===== src/rtl/mux_bus_arbiter_pkg.sv =====
// rtl/mux_bus_arbiter_pkg.sv - shared widths, state codes and helpers for the bus mux arbiter
package mux_bus_arbiter_pkg;

  localparam int NREQ   = 4;
  localparam int SEL_W  = 2;
  localparam int CNT_W  = 4;
  localparam int HOLD_W = 8;

  localparam logic [1:0] ARB_IDLE   = 2'd0;
  localparam logic [1:0] ARB_SETTLE = 2'd1;
  localparam logic [1:0] ARB_GRANT  = 2'd2;
  localparam logic [1:0] ARB_TURN   = 2'd3;

  typedef logic [SEL_W-1:0] sel_t;
  typedef logic [NREQ-1:0]  req_t;

  // One-hot request mask for a mux select value.
  function automatic req_t onehot_of(input sel_t s);
    return req_t'(1) << s;
  endfunction

endpackage


===== src/rtl/mux_bus_arbiter_rr_pick4.sv =====
// rtl/mux_bus_arbiter_rr_pick4.sv - rotating-priority pick of one of four requests
module mux_bus_arbiter_rr_pick4
  import mux_bus_arbiter_pkg::*;
(
  input  logic [NREQ-1:0]  i_req,
  input  logic [SEL_W-1:0] i_last,
  output logic             o_any,
  output logic [SEL_W-1:0] o_win
);

  logic [SEL_W-1:0] w_idx;
  logic             w_found;

  // Scan last+1, last+2, ... (mod 4); the previous winner is checked last.
  always_comb begin
    o_any   = |i_req;
    o_win   = i_last;
    w_idx   = i_last;
    w_found = 1'b0;
    for (int k = 1; k <= NREQ; k++) begin
      w_idx = i_last + SEL_W'(k);
      if (!w_found && i_req[w_idx]) begin
        o_win   = w_idx;
        w_found = 1'b1;
      end
    end
  end

endmodule


===== src/rtl/mux_bus_arbiter.sv =====
// rtl/mux_bus_arbiter.sv - round-robin sequencer for a shared tri-state mux bus slice
module mux_bus_arbiter
  import mux_bus_arbiter_pkg::*;
#(
  parameter int SETTLE_CYC = 1,
  parameter int TURN_CYC   = 1,
  parameter int MAX_HOLD   = 16
) (
  input  logic             i_clk,
  input  logic             i_reset,
  input  logic [NREQ-1:0]  i_req,
  output logic [NREQ-1:0]  o_gnt,
  output logic [SEL_W-1:0] o_mux_sel,
  output logic             o_mux_noe,
  output logic             o_busy
);

  localparam logic [CNT_W-1:0]  SETTLE_INIT = CNT_W'(SETTLE_CYC - 1);
  localparam logic [CNT_W-1:0]  TURN_INIT   = CNT_W'(TURN_CYC - 1);
  localparam logic [HOLD_W-1:0] HOLD_LIM    = HOLD_W'(MAX_HOLD - 1);
  localparam logic [HOLD_W-1:0] HOLD_SAT    = '1;

  logic [1:0]        r_state;
  logic [CNT_W-1:0]  r_cnt;
  logic [HOLD_W-1:0] r_hold;
  logic [SEL_W-1:0]  r_last;
  logic [NREQ-1:0]   r_gnt;
  logic [SEL_W-1:0]  r_sel;
  logic              r_noe;
  logic              r_busy;

  logic [1:0]        w_state_nxt;
  logic [CNT_W-1:0]  w_cnt_nxt;
  logic [HOLD_W-1:0] w_hold_nxt;
  logic [SEL_W-1:0]  w_last_nxt;
  logic [NREQ-1:0]   w_gnt_nxt;
  logic [SEL_W-1:0]  w_sel_nxt;
  logic              w_noe_nxt;

  logic              w_any;
  logic [SEL_W-1:0]  w_win;
  logic              w_others;
  logic              w_limit;

  mux_bus_arbiter_rr_pick4 u_pick (
    .i_req  (i_req),
    .i_last (r_last),
    .o_any  (w_any),
    .o_win  (w_win)
  );

  // The current winner is always the value held on the mux select.
  assign w_others = |(i_req & ~onehot_of(r_sel));
  assign w_limit  = (MAX_HOLD != 0) && (r_hold >= HOLD_LIM);

  // Next-state logic; gnt and noe only ever change together so the bus is
  // released before the select can move and selected before it is driven.
  always_comb begin
    w_state_nxt = r_state;
    w_cnt_nxt   = r_cnt;
    w_hold_nxt  = r_hold;
    w_last_nxt  = r_last;
    w_gnt_nxt   = r_gnt;
    w_sel_nxt   = r_sel;
    w_noe_nxt   = r_noe;
    case (r_state)
      ARB_IDLE: begin
        if (w_any) begin
          w_sel_nxt   = w_win;
          w_state_nxt = ARB_SETTLE;
          w_cnt_nxt   = SETTLE_INIT;
        end
      end
      ARB_SETTLE: begin
        if (!i_req[r_sel]) begin
          w_state_nxt = ARB_IDLE;
        end else if (r_cnt == '0) begin
          w_state_nxt = ARB_GRANT;
          w_gnt_nxt   = onehot_of(r_sel);
          w_noe_nxt   = 1'b0;
          w_last_nxt  = r_sel;
          w_hold_nxt  = '0;
        end else begin
          w_cnt_nxt = r_cnt - 1'b1;
        end
      end
      ARB_GRANT: begin
        if (!i_req[r_sel] || (w_limit && w_others)) begin
          w_state_nxt = ARB_TURN;
          w_gnt_nxt   = '0;
          w_noe_nxt   = 1'b1;
          w_cnt_nxt   = TURN_INIT;
        end else if (w_limit) begin
          w_hold_nxt = '0;
        end else if (r_hold != HOLD_SAT) begin
          w_hold_nxt = r_hold + 1'b1;
        end
      end
      default: begin
        if (r_cnt == '0) begin
          w_state_nxt = ARB_IDLE;
        end else begin
          w_cnt_nxt = r_cnt - 1'b1;
        end
      end
    endcase
  end

  // State and output registers; reset parks the bus disabled on select 0.
  always_ff @(posedge i_clk) begin
    if (i_reset) begin
      r_state <= ARB_IDLE;
      r_cnt   <= '0;
      r_hold  <= '0;
      r_last  <= SEL_W'(NREQ - 1);
      r_gnt   <= '0;
      r_sel   <= '0;
      r_noe   <= 1'b1;
      r_busy  <= 1'b0;
    end else begin
      r_state <= w_state_nxt;
      r_cnt   <= w_cnt_nxt;
      r_hold  <= w_hold_nxt;
      r_last  <= w_last_nxt;
      r_gnt   <= w_gnt_nxt;
      r_sel   <= w_sel_nxt;
      r_noe   <= w_noe_nxt;
      r_busy  <= (w_state_nxt != ARB_IDLE);
    end
  end

  assign o_gnt     = r_gnt;
  assign o_mux_sel = r_sel;
  assign o_mux_noe = r_noe;
  assign o_busy    = r_busy;

endmodule


===== config.mk =====
export PLATFORM = asap7
export DESIGN_NAME = mux_bus_arbiter
export DESIGN_NICKNAME = d
export VERILOG_FILES = /design/src/rtl/mux_bus_arbiter_pkg.sv /design/src/rtl/mux_bus_arbiter_rr_pick4.sv /design/src/rtl/mux_bus_arbiter.sv
export SDC_FILE = /design/constraint.sdc
export NUM_CORES = 1
export LEC_CHECK = 0
export ABC_AREA = 0
export BUFFER_PORTS_ARGS = -buffer_cell BUFx2_ASAP7_75t_R
export CAP_MARGIN = 20
export CORE_MARGIN = 2
export CORE_UTILIZATION = 40
export CORNER = BC
export CTS_BUF_LIST = BUFx4_ASAP7_75t_R BUFx8_ASAP7_75t_R BUFx16f_ASAP7_75t_R
export CTS_CLUSTER_SIZE = 28
export DETAILED_ROUTE_END_ITERATION = 8
export GPL_ROUTABILITY_DRIVEN = 0
export PLACE_DENSITY = 0.69
export SLEW_MARGIN = 10
export SYNTH_ARGS = -nofsm -noshare
export SYNTH_HDL_FRONTEND = slang
export SYNTH_HIERARCHICAL = 1
export SYNTH_MINIMUM_KEEP_SIZE = 0
export SYNTH_SLANG_ARGS = --single-unit

===== constraint.sdc =====
# times in ps, capacitances in fF
create_clock -name i_clk -period 410 [get_ports i_clk]
set_input_delay 41 -clock i_clk [delete_from_list [all_inputs] [get_ports i_clk]]
set_output_delay 41 -clock i_clk [all_outputs]
set_load 0.5 [all_outputs]

Yosys cells after proc, flatten, opt, wreduce, memory -nomap -nowiden
Index checks and enable logic that the tools add are counted.
{"block": "totals", "register_bits": 24, "in_bits": 6, "output_inout_bits": 8, "word_cells": 92}
{"block": "classes", "addsub": 5, "n_lt_le_gt_ge": 6, "eq_ne": 9, "shift": 1, "n_mux": 41, "bitwise": 2, "reduce_logical": 20}
{"operator": "two-way mux 8 bit", "count": 5}
{"operator": "two-way mux 4 bit", "count": 6}
{"operator": "two-way mux 2 bit", "count": 9}
{"operator": "case mux 8 bit (2 select lines)", "count": 1}
{"operator": "less-than comparator 2 x 3 -> 1 bit, second input constant", "count": 5}
{"operator": "case mux 4 bit (3 select lines)", "count": 1}
{"operator": "two-way mux 1 bit", "count": 11}
{"operator": "binary-select mux 1 bit (select 2 bit)", "count": 5}
{"operator": "adder 8 x 1 -> 8 bit, second input constant", "count": 1}
{"operator": ">= comparator 8 x 4 -> 1 bit, second input constant", "count": 1}
{"operator": "!= test 2 bit, second input constant", "count": 4}
{"operator": "!= test 8 bit, second input constant", "count": 1}
{"operator": "case mux 4 bit (2 select lines)", "count": 1}
{"operator": "OR reduction 4 bit", "count": 2}
{"operator": "case mux 2 bit (3 select lines)", "count": 1}
{"operator": "AND reduction 3 bit", "count": 2}
{"operator": "AND reduction 5 bit", "count": 1}
{"operator": "adder 2 bit, second input constant", "count": 2}
{"operator": "AND 4 bit", "count": 1}
{"operator": "logical AND 1 bit", "count": 4}
{"operator": "zero test 1 bit", "count": 4}
{"operator": "zero test 4 bit", "count": 1}
{"operator": "inverter 4 bit", "count": 1}
{"operator": "AND reduction 4 bit", "count": 1}
{"operator": "other kinds (12)", "count": 13}

Depth between registers and ports, before layout
Gate-level depths: netlist of the first run.
{"block": "logic_depth", "depth_word": 13, "depth_mapped": 9, "depth_no_buf": 6}

Hierarchy
Netlist of the first run, hierarchy kept.
{"module": "mux_bus_arbiter", "instances": 1, "cells_per_inst": 140, "area_each_um2": 17.977, "seq_area_each_um2": 5.832}
{"module": "mux_bus_arbiter_rr_pick4", "instances": 1, "cells_per_inst": 16, "area_each_um2": 1.516, "seq_area_each_um2": 0.000}

Worst setup path before layout of the first run
OpenSTA, ideal clock, no wires.
{"block": "synth_path", "path_kind": "register to register", "start": "register r_hold[0]", "end": "register r_hold[1]", "setup_ps": 15.2, "arrival_time_ps": 190.0, "required_ps": 394.8, "setup_slack_ps": 204.8, "stages_incl_launch_ff": 9, "n_path_buf": 2, "synth_period_minus_slack_ps": 205.2, "path_cell_list": "DFFHQNx1 OR4x1 AO31x2 AO221x1 BUFx6f AO32x1 BUFx6f NAND2x2 AND3x2"}
{"block": "synth_between", "elab_chain_cells": 5, "word_cells_on_any_way": 12, "classes_between": "add/sub (1); order compare (1); eq/ne (3); mux (4); reduce/logical (3)"}
{"item": "start: declaration", "line": "mux_bus_arbiter.sv:25", "source": "logic [HOLD_W-1:0] r_hold;"}
{"item": "start signal: assignment", "line": "mux_bus_arbiter.sv:123", "source": "r_hold <= w_hold_nxt;"}
{"item": "adder 8 x 1 -> 8 bit / >= comparator 8 x 4 -> 1 bit (equally long branches)", "line": "mux_bus_arbiter.sv:96, mux_bus_arbiter.sv:54"}
{"item": "two-way mux 8 bit / logical AND 1 bit (equally long branches)", "line": "mux_bus_arbiter.sv:95, mux_bus_arbiter.sv:88"}
{"item": "two-way mux 8 bit / logical OR 1 bit (equally long branches)", "line": "mux_bus_arbiter.sv:93, mux_bus_arbiter.sv:88"}
{"item": "two-way mux 8 bit / != test 2 bit (equally long branches)"}
{"item": "case mux 8 bit (2 select lines) / AND reduction 5 bit (equally long branches)"}
Parallel ways exist; a longest one is shown, timed or not. The select of a mux whose other input is x is not followed.
A chain may end at the register's enable or synchronous reset.

Worst setup path in the final report of the first run
{"block": "layout_path", "start": "register r_sel[1], in the netlist o_mux_sel[1]", "end": "register r_hold[1]"}
{"block": "layout_between", "elab_chain_cells": 8, "word_cells_on_any_way": 12, "classes_between": "eq/ne (2); shift (1); mux (2); bitwise (2); reduce/logical (5)"}
{"item": "start: declaration", "line": "mux_bus_arbiter.sv:28", "source": "logic [SEL_W-1:0] r_sel;"}
{"item": "start signal: assignment", "line": "mux_bus_arbiter.sv:126", "source": "r_sel <= w_sel_nxt;"}
{"item": "<< shifter 1 x 2 -> 4 bit", "line": "mux_bus_arbiter_pkg.sv:19", "source": "return req_t'(1) << s;"}
{"item": "inverter 4 bit", "line": "mux_bus_arbiter.sv:53", "source": "assign w_others = |(i_req & ~onehot_of(r_sel));"}
{"item": "AND 4 bit", "line": "mux_bus_arbiter.sv:53"}
{"item": "OR reduction 4 bit", "line": "mux_bus_arbiter.sv:53"}
{"item": "logical AND 1 bit", "line": "mux_bus_arbiter.sv:88", "source": "if (!i_req[r_sel] || (w_limit && w_others)) begin"}
{"item": "logical OR 1 bit", "line": "mux_bus_arbiter.sv:88"}
{"item": "!= test 2 bit (no line)"}
{"item": "AND reduction 5 bit (no line) *"}
Every way passes the cells marked *; elsewhere a longest branch is shown, timed or not. The select of a mux whose other input is x is not followed.

==> summary.md, run 1 <==
| Metric | Value |
|---|---|
| Core area | `46.7 um^2` |
| Unique masters post-synth | `37` |
| DP Wirelength | `263 um` |
| VDD IR max | `4.18 mV` |
| CTS tree | `built` |
| CP max FO | `12` |
| Routed WL | `327 um` |
| Power per cell area | `19700 mW/mm^2` |
| Vias per cell | `6.22` |
| Syn Inst Count | `156` |
| Area Growth Syn to Fin | `8.98%` |
| Largest net degree at the start of global routing | `16` |
| Fin. max-slew vios | `0` |
| Drc violations | `0` |
| Most common cell after layout, fill and taps aside | `INVx1` |
| Final Hold Vio Count | `0` |
| Clock Latency Late Sink | `39 ps` |
| Root Buffer | `BUFx4` |
| Total Routing Usage GR | `0.0340` |
| Via count | `1331` |
| XOR/XNOR Fraction of Synth Area | `0` |
| Sequential area share after synthesis | `0.299` |
| Effective utilization at floorplan | `0.418` |
| Slowest library cell on the worst path | `DFFHQNx1` |
| CTS H-tree lvls | `1` |
| Tcrit/Tclk final | `0.569` |
| Die Width | `11.0 um` |
| I/O Pins | `14` |
| Slew headroom | `0.767` |
| M3 routed WL | `156 um` |
| Post-CTS resize count | `0` |
| Synth async-reset ratio | `0` |
| Layout Skew | `1.77 ps` |
| Routed length on M2 | `136 um` |
| Die Span Y | `11.0 um` |
| Layout cell share with drive strength beyond 1 | `0.299` |
| Post-synth top flop | `DFFHQNx1` |
| Largest family of logic cells by synthesized area | `simple AND/OR/NAND/NOR gates` |
| Startpoint types | `flip-flop` |
| Status | `completed` |
| FF+latch count, synth | `20` |
| Post-Synthesis Net Count | `162` |
| Inst Count DP | `211` |
| First-pass GRT wire length | `561 um` |
| Final Power | `0.418 mW` |
| # diodes | `0` |
| M4 Wirelength | `24 um` |
| Vias in the first global route | `1260` |
| Grt ovf | `0` |
| Adder-Cell Fraction of Synth Area | `0` |
| Detailed Routing Iterations Pass 1 | `3` |
| Buffers on Ports | `13` |
| Iteration-0 DRC count of the detailed router | `16` |
| Worst Hold Class | `input pin to flip-flop` |
| Clock sink total | `20` |
| Simple-gate share of the synthesized area | `0.308` |
| Element type at the critical path end | `flip-flop` |
| Max incr delay on CP | `69 ps` |
| Final ANT Viol Nets | `0` |
| Final setup vio count | `0` |
| Most frequent cells in the layout | `25 x INVx1, 20 x DFFHQNx1, 13 x BUFx2` |
| Leakage | `12.2 nW` |
| Critical path class | `flip-flop to flip-flop` |
| Clock buffer count from CTS | `3` |
| Post-synthesis compound-gate area fraction | `0.283` |
| Max Clk Rate | `4.29 GHz` |
| Row cnt | `25` |
| YS warnings | `33` |
| CTS Buffer Depth | `2` |
| Die ar. | `121 um^2` |
| Final non-filler cell total | `214` |
| Post-CTS setup buffer count | `0` |
| Slew @ Worst Pin | `74.5 ps` |
| Unrepaired setup endpoints after global routing | `no` |
| CP Data Required Time | `442 ps` |
| Avg WL per Cell | `1.53 um` |
| Syn Area/Cell | `0.125 um^2` |
| Synthesized area | `19.5 um^2` |
| Max-cap viol count | `0` |
| Crit-path cells | `NOR2x1, AO21x1, AO221x1, AO32x1, NAND2x2, AND3x2` |
| Fin crit period | `233 ps` |
| CP arrival | `265 ps` |
| Setup TNS | `0 ps` |
| Reg clk slew, reported paths | `16 ps` |
| Hold slack final | `25.4 ps` |
| Net count, final | `172` |
| # hold bufs at CTS | `0` |
-- metal layers --
metal	GRT usage	up-vias	share of wire
M7	0	-	0
M4	0.0138	8	0.073
M6	0	0	0
M2	0.0772	710	0.42
M3	0.0636	53	0.48
M1	-	560	-
M5	0.0105	0	0.031
-- power breakdown --
group	switching, mW	leakage [nW]	internal [mW]
Sequential	0.0343	3.16	0.114
Combinational	0.126	8.82	0.104
Clock	0.0220	0.228	0.0177
-- path summary, 6_finish.rpt --
| kind | startpoint | end | slack, ps | depth (start not counted) |
|---|---|---|---|---|
| worst max-delay path | o_mux_sel[1]$_SDFFE_PP0P_ | r_hold[1]$_SDFFE_PP0P_ | 177 | 6 |
| worst min-delay path | i_reset | r_cnt[0]$_SDFFE_PP0P_ | 25 | 2 |
| worst max register to register | o_mux_sel[1]$_SDFFE_PP0P_ | r_hold[1]$_SDFFE_PP0P_ | 177 | 6 |
| worst min register to register | o_gnt[0]$_SDFFE_PP0P_ | o_gnt[0]$_SDFFE_PP0P_ | 46 | 2 |
-- critical path: cells and delay by family, from the launching register on --
kind / cells / cell delay (ps)
AO/OA/AOI/OAI: 3 / 102
AND/OR/NAND/NOR: 3 / 54
flip-flops: 1 / 69
-- Yosys cell counts, types with 3 or more instances --
master / n / area [um^2]
INVx1: 25 / 1.09
DFFHQNx1: 20 / 5.83
NAND2x1: 12 / 1.05
AO21x1: 11 / 0.962
AOI21x1: 10 / 1.17
OA21x2: 7 / 0.714
NOR2x1: 6 / 0.525
AND3x1: 5 / 0.437
BUFx6f: 5 / 0.729
OA211x2: 5 / 0.583
AND2x2: 4 / 0.350
OR3x1: 4 / 0.350
OR5x1: 4 / 0.467
AND3x2: 3 / 0.306
AND4x1: 3 / 0.306
AO221x1: 3 / 0.437
OR2x2: 3 / 0.262
OR4x1: 3 / 0.306
-- area by class of cell --
type | count | area (um^2)
Inverter | 26 | 1.18
Timing Repair Buffer | 13 | 0.948
Fill cell | 240 | 25.4
Clock buffer | 3 | 0.306
Tap cell | 50 | 1.46
Multi-Input combinational cell | 102 | 11.5
Sequential cell | 20 | 5.83
-- through the flow --
stage / utilization / setup WS (ps) / area, um^2
2_1_floorplan: - / 205 / 19.5
3_3_place_gp: 0.449 / 179 / 20.9
3_5_place_dp: 0.449 / 175 / 20.9
4_1_cts: 0.455 / 179 / 21.2
5_1_grt: 0.455 / 172 / 21.2
6_report: 0.455 / 177 / 21.2
-- flip-flops by register name, indices dropped and copies added, names as in the netlist --
name,count
r_last,2
o_mux_noe,1
r_state,2
o_mux_sel,2
r_hold,4
o_busy,1
o_gnt,4
r_cnt,4
-- logic make-up after synthesis --
| family | count (synthesis) |
|---|---|
| AOI/OAI and AO/OA | 46 |
| buffers and inverters | 34 |
| DFF | 20 |
| and+or+nand+nor | 56 |
No activity file was read; power rests on OpenSTA's default activity.
==> run 2, diff against run 1 <==
- ABC_AREA: 0 -> 1
- clock period: 410 -> 230 ps (I/O delays scaled with it)
==> run 2 against run 1 <==
Largest power group unchanged. Count of clock-buffer cells in the layout stayed put. Worst hold slack worse by 13 ps. Global-route usage is 0.16 points higher.
==> summary.md, run 2 <==
| Metric | Value |
|---|---|
| First-pass GRT wire length | `708 um` |
| # diodes | `0` |
| Unique masters post-synth | `32` |
| Die Span Y | `12.0 um` |
| Crit path max-delay family | `simple AND/OR/NAND/NOR gates` |
| Worst Hold Class | `input pin to flip-flop` |
| Crit-path cells | `INVx2, NOR2x1, OAI21x1, INVx1, AOI21x1, NOR2x2, NOR2x2, NAND2x1, AOI21x1` |
| Worst Hold End | `r_cnt[1]$_SDFFE_PP0P_` |
| Element type at the critical path end | `flip-flop` |
| Vias in the first global route | `1585` |
| Startpoint types | `flip-flop` |
| CP bufs+invs | `2` |
| CP Data Required Time | `257 ps` |
| CTS Buffer Depth | `2` |
| Largest family of logic cells by synthesized area | `simple AND/OR/NAND/NOR gates` |
| Final setup vio count | `0` |
| Syn Area/Cell | `0.119 um^2` |
| Sequential share of power | `0.241` |
| Clock share of power | `0.079` |
| Layout cell share with drive strength beyond 1 | `0.271` |
| Row cnt | `29` |
| Hold depth | `2` |
| Area Growth Syn to Fin | `9.15%` |
| Top cell type by total area after synthesis | `DFFHQNx1` |
| Reg2reg end | `r_hold[0]$_SDFFE_PP0P_` |
| Fin. max-slew vios | `0` |
| Vias per cell | `5.59` |
| Post-synthesis compound-gate area fraction | `0.252` |
| Core area | `62.2 um^2` |
| Critical path class | `flip-flop to flip-flop` |
| Largest net degree at the start of global routing | `19` |
| Synthesized area | `25.6 um^2` |
| FF+latch count, synth | `20` |
| Die Width | `12.0 um` |
| Effective utilization at floorplan | `0.413` |
| CTS tree | `built` |
| Setup TNS | `0 ps` |
| Most common cell after layout, fill and taps aside | `INVx1` |
| Final Power | `0.997 mW` |
| YS warnings | `33` |
| Clock buffer count from CTS | `3` |
| Reg2Reg Depth | `9` |
| Clock Latency Late Sink | `39 ps` |
| CTS H-tree lvls | `1` |
| Slew @ Worst Pin | `80.4 ps` |
| Leakage | `17.2 nW` |
| Clock sink total | `20` |
| Post-synth top flop | `DFFHQNx1` |
| Drc violations | `0` |
| Fin crit period | `219 ps` |
| Max-cap viol count | `0` |
| Power per cell area | `35600 mW/mm^2` |
| Unrepaired setup endpoints after global routing | `no` |
| Iteration-0 DRC count of the detailed router | `39` |
| Adder-Cell Fraction of Synth Area | `0` |
| I/O Pins | `14` |
| Post-Synthesis Net Count | `221` |
| Avg WL per Cell | `1.40 um` |
| Most frequent cells in the layout | `30 x INVx1, 23 x NOR2x1, 22 x AOI21x1` |
| Detailed Routing Iterations Pass 1 | `3` |
| # hold bufs at CTS | `0` |
| Via count | `1605` |
| Net Switching | `0.504 mW` |
| Gate power share | `0.679` |
| Max Clk Rate | `4.56 GHz` |
| CP arrival | `246 ps` |
| Pint | `0.493 mW` |
| Synth async-reset ratio | `0` |
| Sw Share | `0.505` |
| Synth cell count leaders | `30 x INVx1, 23 x NOR2x1, 22 x AOI21x1, 21 x OAI21x1` |
| Area share of the largest cell type after synthesis | `0.227` |
| Final Hold Vio Count | `0` |
| Max incr delay on CP | `61 ps` |
| Tcrit/Tclk final | `0.954` |
| Sequential area share after synthesis | `0.227` |
| Layout Skew | `1.87 ps` |
| Post-CTS resize count | `0` |
| Reg clk slew, reported paths | `18 ps` |
| Net count, final | `236` |
| Post-CTS setup buffer count | `0` |
| Grt ovf | `0` |
| Slowest library cell on the worst path | `DFFHQNx1` |
| Syn Inst Count | `215` |
| Routed WL | `402 um` |
| Final ANT Viol Nets | `0` |
| Flop2flop setup slack | `11 ps` |
| Die ar. | `144 um^2` |
| XOR/XNOR Fraction of Synth Area | `0.0330` |
| Buffers on Ports | `13` |
| VDD IR max | `6.72 mV` |
| Total Routing Usage GR | `0.0356` |
| Hold Path Origin | `i_reset` |
| Status | `completed` |
| Origin of the critical flop-to-flop path | `o_mux_sel[0]$_SDFFE_PP0P_` |
| CP max FO | `8` |
| DP Wirelength | `328 um` |
| Simple-gate share of the synthesized area | `0.364` |
| Root Buffer | `BUFx4` |
| Count leader, synth | `INVx1` |
| Synth area leaders | `DFFHQNx1 23%, AOI21x1 10%, OAI21x1 9.6%` |
| Slew headroom | `0.749` |
| Hold slack final | `12.4 ps` |
==> run 2: changes by cell type after synthesis, sizes merged, moves of 4 or more <==
cell	previous run	this run
NOR2	7	28
OR3	4	0
NAND2	13	29
INV	26	40
NAND3	3	10
OAI21	1	21
AO21	12	8
AOI21	10	22
==> run 2: power groups by stage <==
stage               Combinational (mW)  Sequential (mW)  Clock, mW
floorplan                        0.651            0.233          0
global placement                 0.677            0.246          0
detailed placement               0.681            0.247          0
CTS                              0.682            0.241     0.0805
global route                     0.713            0.244     0.0848
finish                           0.677            0.241     0.0790
==> run 2: metrics by stage <==
step	cell area (um^2)	instances	util	worst slack, ps
after global placement	27.6	283	0.444	18.3
after global routing	28.0	287	0.450	2.29
after CTS	28.0	287	0.450	13.2
final	28.0	287	0.450	10.6
after floorplan	25.6	215	-	21.6
after detailed placement	27.6	283	0.444	15.2
==> run 2: worst max-delay path by stage <==
stage                         startpoint  depth (start not counted)                        end
4_1_cts        o_mux_sel[0]$_SDFFE_PP0P_                          9     r_hold[3]$_SDFFE_PP0P_
6_report       o_mux_sel[0]$_SDFFE_PP0P_                          9     r_hold[0]$_SDFFE_PP0P_
5_1_grt        o_mux_sel[0]$_SDFFE_PP0P_                          9     r_hold[3]$_SDFFE_PP0P_
3_5_place_dp      r_last[1]$_SDFFE_PP1P_                          8  o_mux_sel[0]$_SDFFE_PP0P_
2_1_floorplan     r_last[0]$_SDFFE_PP1P_                         11  o_mux_sel[0]$_SDFFE_PP0P_
3_3_place_gp      r_last[0]$_SDFFE_PP1P_                         11  o_mux_sel[0]$_SDFFE_PP0P_
==> run 2: kinds of logic after synthesis <==
logic type / Yosys count
compound gates: 58
buf+inv: 47
flops: 20
simple gates: 85
xor+xnor: 5
==> run 2: worst register-to-register path: cells and delay by family (launching register included) <==
family | cells | stage delay (ps)
compound gates | 3 | 42
buf+inv | 2 | 39
flops | 1 | 61
simple gates | 4 | 66
==> run 2: metal layers <==
layer	global-route usage	vias to the layer above	wire length (um)
M1	-	709	-
M2	0.0917	858	184
M3	0.0629	36	185
M4	0.00863	2	27
M5	0.00998	0	5
M6	0	0	0
M7	0	-	0
==> run 2: area by class of cell <==
cell class                 instances  area (um^2)
tap                               58         1.69
multi-input combinational        148         16.7
fill                             354         34.2
clock inverter                     1       0.0729
sequential                        20         5.83
timing repair buffer              17         1.36
inverter                          40         2.07
clock buffer                       3        0.306
==> run 3, diff against run 2 <==
- PLACE_DENSITY: 0.69 -> 0.71
- clock period: 230 -> 190 ps (I/O delays scaled with it)
==> run 3 against run 2 <==
The run now ends with negative setup slack unresolved. First-iteration DRC count is 26% higher. Combinational power increased by 44%. Worst hold slack worse by 2.0 ps. Count of clock-buffer cells in the layout unchanged. Sequential cell count unchanged. Die area unchanged. Critical path type unchanged. Critical endpoint is now o_mux_sel[0]$_SDFFE_PP0P_. Largest power group unchanged.
==> summary.md, run 3 (synthesized netlist as in run 2, its figures left out) <==
| Metric | Value |
|---|---|
| Status | `finished with violations` |
| Failing checks | `negative setup slack` |
| I/O Pins | `14` |
| Die Span Y | `12.0 um` |
| Worst setup startpoint | `r_last[0]$_SDFFE_PP1P_` |
| Total Routing Usage GR | `0.0368` |
| Vias in the first global route | `1601` |
| Power per cell area | `43500 mW/mm^2` |
| Crit path to | `o_mux_sel[0]$_SDFFE_PP0P_` |
| Grt ovf | `0` |
| CP Data Required Time | `229 ps` |
| Crit-path cells | `INVx2, BUFx6f, INVx8, NAND2x2, NAND2x2, NAND2x1, NAND2x1, AO21x2, XOR2x1, OR4x1, OA211x2` |
| CTS H-tree lvls | `1` |
| Most common cell after layout, fill and taps aside | `INVx1` |
| Core area | `62.2 um^2` |
| M3 routed WL | `188 um` |
| Clock sink total | `20` |
| Effective utilization at floorplan | `0.413` |
| Slew headroom | `0.750` |
| Layout Skew | `2.00 ps` |
| Root Buffer | `BUFx4` |
| Reg clk slew, reported paths | `17 ps` |
| Buffers on Ports | `13` |
| First-pass GRT wire length | `727 um` |
| CP arrival | `240 ps` |
| VDD IR max | `7.48 mV` |
| Reg2Reg Depth | `11` |
| Leakage | `20.5 nW` |
| # diodes | `0` |
| Tcrit/Tclk final | `1.06` |
| Slew @ Worst Pin | `79.9 ps` |
| Fillcell total | `327` |
| Drc violations | `0` |
| Largest net degree at the start of global routing | `19` |
| Detailed Routing Iterations Pass 1 | `2` |
| Final core occ | `0.492` |
| Die ar. | `144 um^2` |
| Final Hold Vio Count | `0` |
| Area Growth Syn to Fin | `19.2%` |
| Avg WL per Cell | `1.33 um` |
| Row cnt | `29` |
| Vias per cell | `5.57` |
| Startpoint types | `flip-flop` |
| Origin of the critical flop-to-flop path | `r_last[0]$_SDFFE_PP1P_` |
| Slowest library cell on the worst path | `DFFHQNx1` |
| Most frequent cells in the layout | `28 x INVx1, 23 x NOR2x1, 22 x AOI21x1, 22 x BUFx3, 21 x OAI21x1` |
| Via count | `1739` |
| DP Wirelength | `338 um` |
| Final ANT Viol Nets | `0` |
| Fin. max-slew vios | `0` |
| CTS Buffer Depth | `2` |
| Element type at the critical path end | `flip-flop` |
| Worst Hold Class | `input pin to flip-flop` |
| CP max FO | `6` |
| Setup TNS | `-26.8 ps` |
| Net count, final | `262` |
| Clock Latency Late Sink | `39 ps` |
| Setup ws final | `-10.9 ps` |
| CTS tree | `built` |
| Final setup vio count | `6` |
| Max-cap viol count | `0` |
| Layout cell share with drive strength beyond 1 | `0.350` |
| Flop2flop setup slack | `-11 ps` |
| Die Width | `12.0 um` |
| M4 Wirelength | `26 um` |
| FF/Latch Area | `5.83 um^2` |
| Routed length on M2 | `189 um` |
| Clock buffer count from CTS | `3` |
| Unrepaired setup endpoints after global routing | `yes` |
| Critical path class | `flip-flop to flip-flop` |
| Routed WL | `414 um` |
| Iteration-0 DRC count of the detailed router | `49` |
| Max incr delay on CP | `39 ps` |
| Max Clk Rate | `4.98 GHz` |
| Hold depth | `2` |
| Reg2reg end | `o_mux_sel[0]$_SDFFE_PP0P_` |
| Area of the multi-input gates | `16.7 um^2` |
| Fin crit period | `201 ps` |
run 3: changes by cell type in the layout (fill, tap and decap cells not counted), sizes merged:
cell	delta
BUF	+26
INV	-1
run 3: what timing repair did:
item | CTS | global route
cloned | 1 | 0
endpoints found under the setup margin | 13 | 15
hold buffers | 0 | 0
pin swaps | 8 | 0
setup buffers | 3 | 0
gates resized for setup | 1 | 0
run 3: routing by layer:
| metal | GRT usage | up-vias | share of wire |
|---|---|---|---|
| M1 | - | 762 | - |
| M2 | 0.0889 | 925 | 0.46 |
| M3 | 0.0672 | 46 | 0.45 |
| M4 | 0.00890 | 6 | 0.063 |
| M5 | 0.0139 | 0 | 0.024 |
| M6 | 0 | 0 | 0 |
| M7 | 0 | - | 0 |
run 3: how the worst min path moves through the flow:
| stage | startpoint | endpoint | slack, ps |
|---|---|---|---|
| CTS | i_reset | r_hold[0]$_SDFFE_PP0P_ | 10 |
| global placement | o_gnt[1]$_SDFFE_PP0P_ | o_gnt[1]$_SDFFE_PP0P_ | 43 |
| finish | i_reset | r_hold[0]$_SDFFE_PP0P_ | 10 |
| floorplan | i_reset | r_hold[2]$_SDFFE_PP0P_ | 35 |
| global route | i_reset | r_hold[3]$_SDFFE_PP0P_ | 12 |
| detailed placement | o_gnt[1]$_SDFFE_PP0P_ | o_gnt[1]$_SDFFE_PP0P_ | 44 |
run 3: power by group:
part / leakage (nW) / switching, mW / internal [mW]
Clock: 0.228 / 0.0496 / 0.0382
Sequential: 3.16 / 0.0295 / 0.241
Combinational: 17.1 / 0.553 / 0.420
run 3: per-stage QoR:
step                      power, mW  instances  area (um^2)  hold WS [ps]  setup WS, ps
after floorplan                1.07        215         25.7          35.2         -14.4
after global routing           1.38        312         30.6          11.8         -17.2
final                          1.33        312         30.6          10.4         -10.9
after CTS                      1.34        312         30.6          10.0         -9.94
after detailed placement       1.23        305         29.8          43.5         -16.3
after global placement         1.22        305         29.8          43.3         -13.7
run 3: critical path, delay by kind of cell (launching register included):
| kind | cells | cell delay, ps |
|---|---|---|
| AO/OA/AOI/OAI | 2 | 47 |
| XOR/XNOR | 1 | 17 |
| buffers and inverters | 3 | 34 |
| flip-flops | 1 | 39 |
| AND/OR/NAND/NOR | 5 | 61 |
run 3: cell type report:
| class | instances | area share |
|---|---|---|
| sequential | 20 | 0.191 |
| tap | 58 | 0.0553 |
| timing repair buffer | 43 | 0.130 |
| multi-input combinational | 148 | 0.545 |
| inverter | 40 | 0.0687 |
| clock buffer | 3 | 0.0100 |
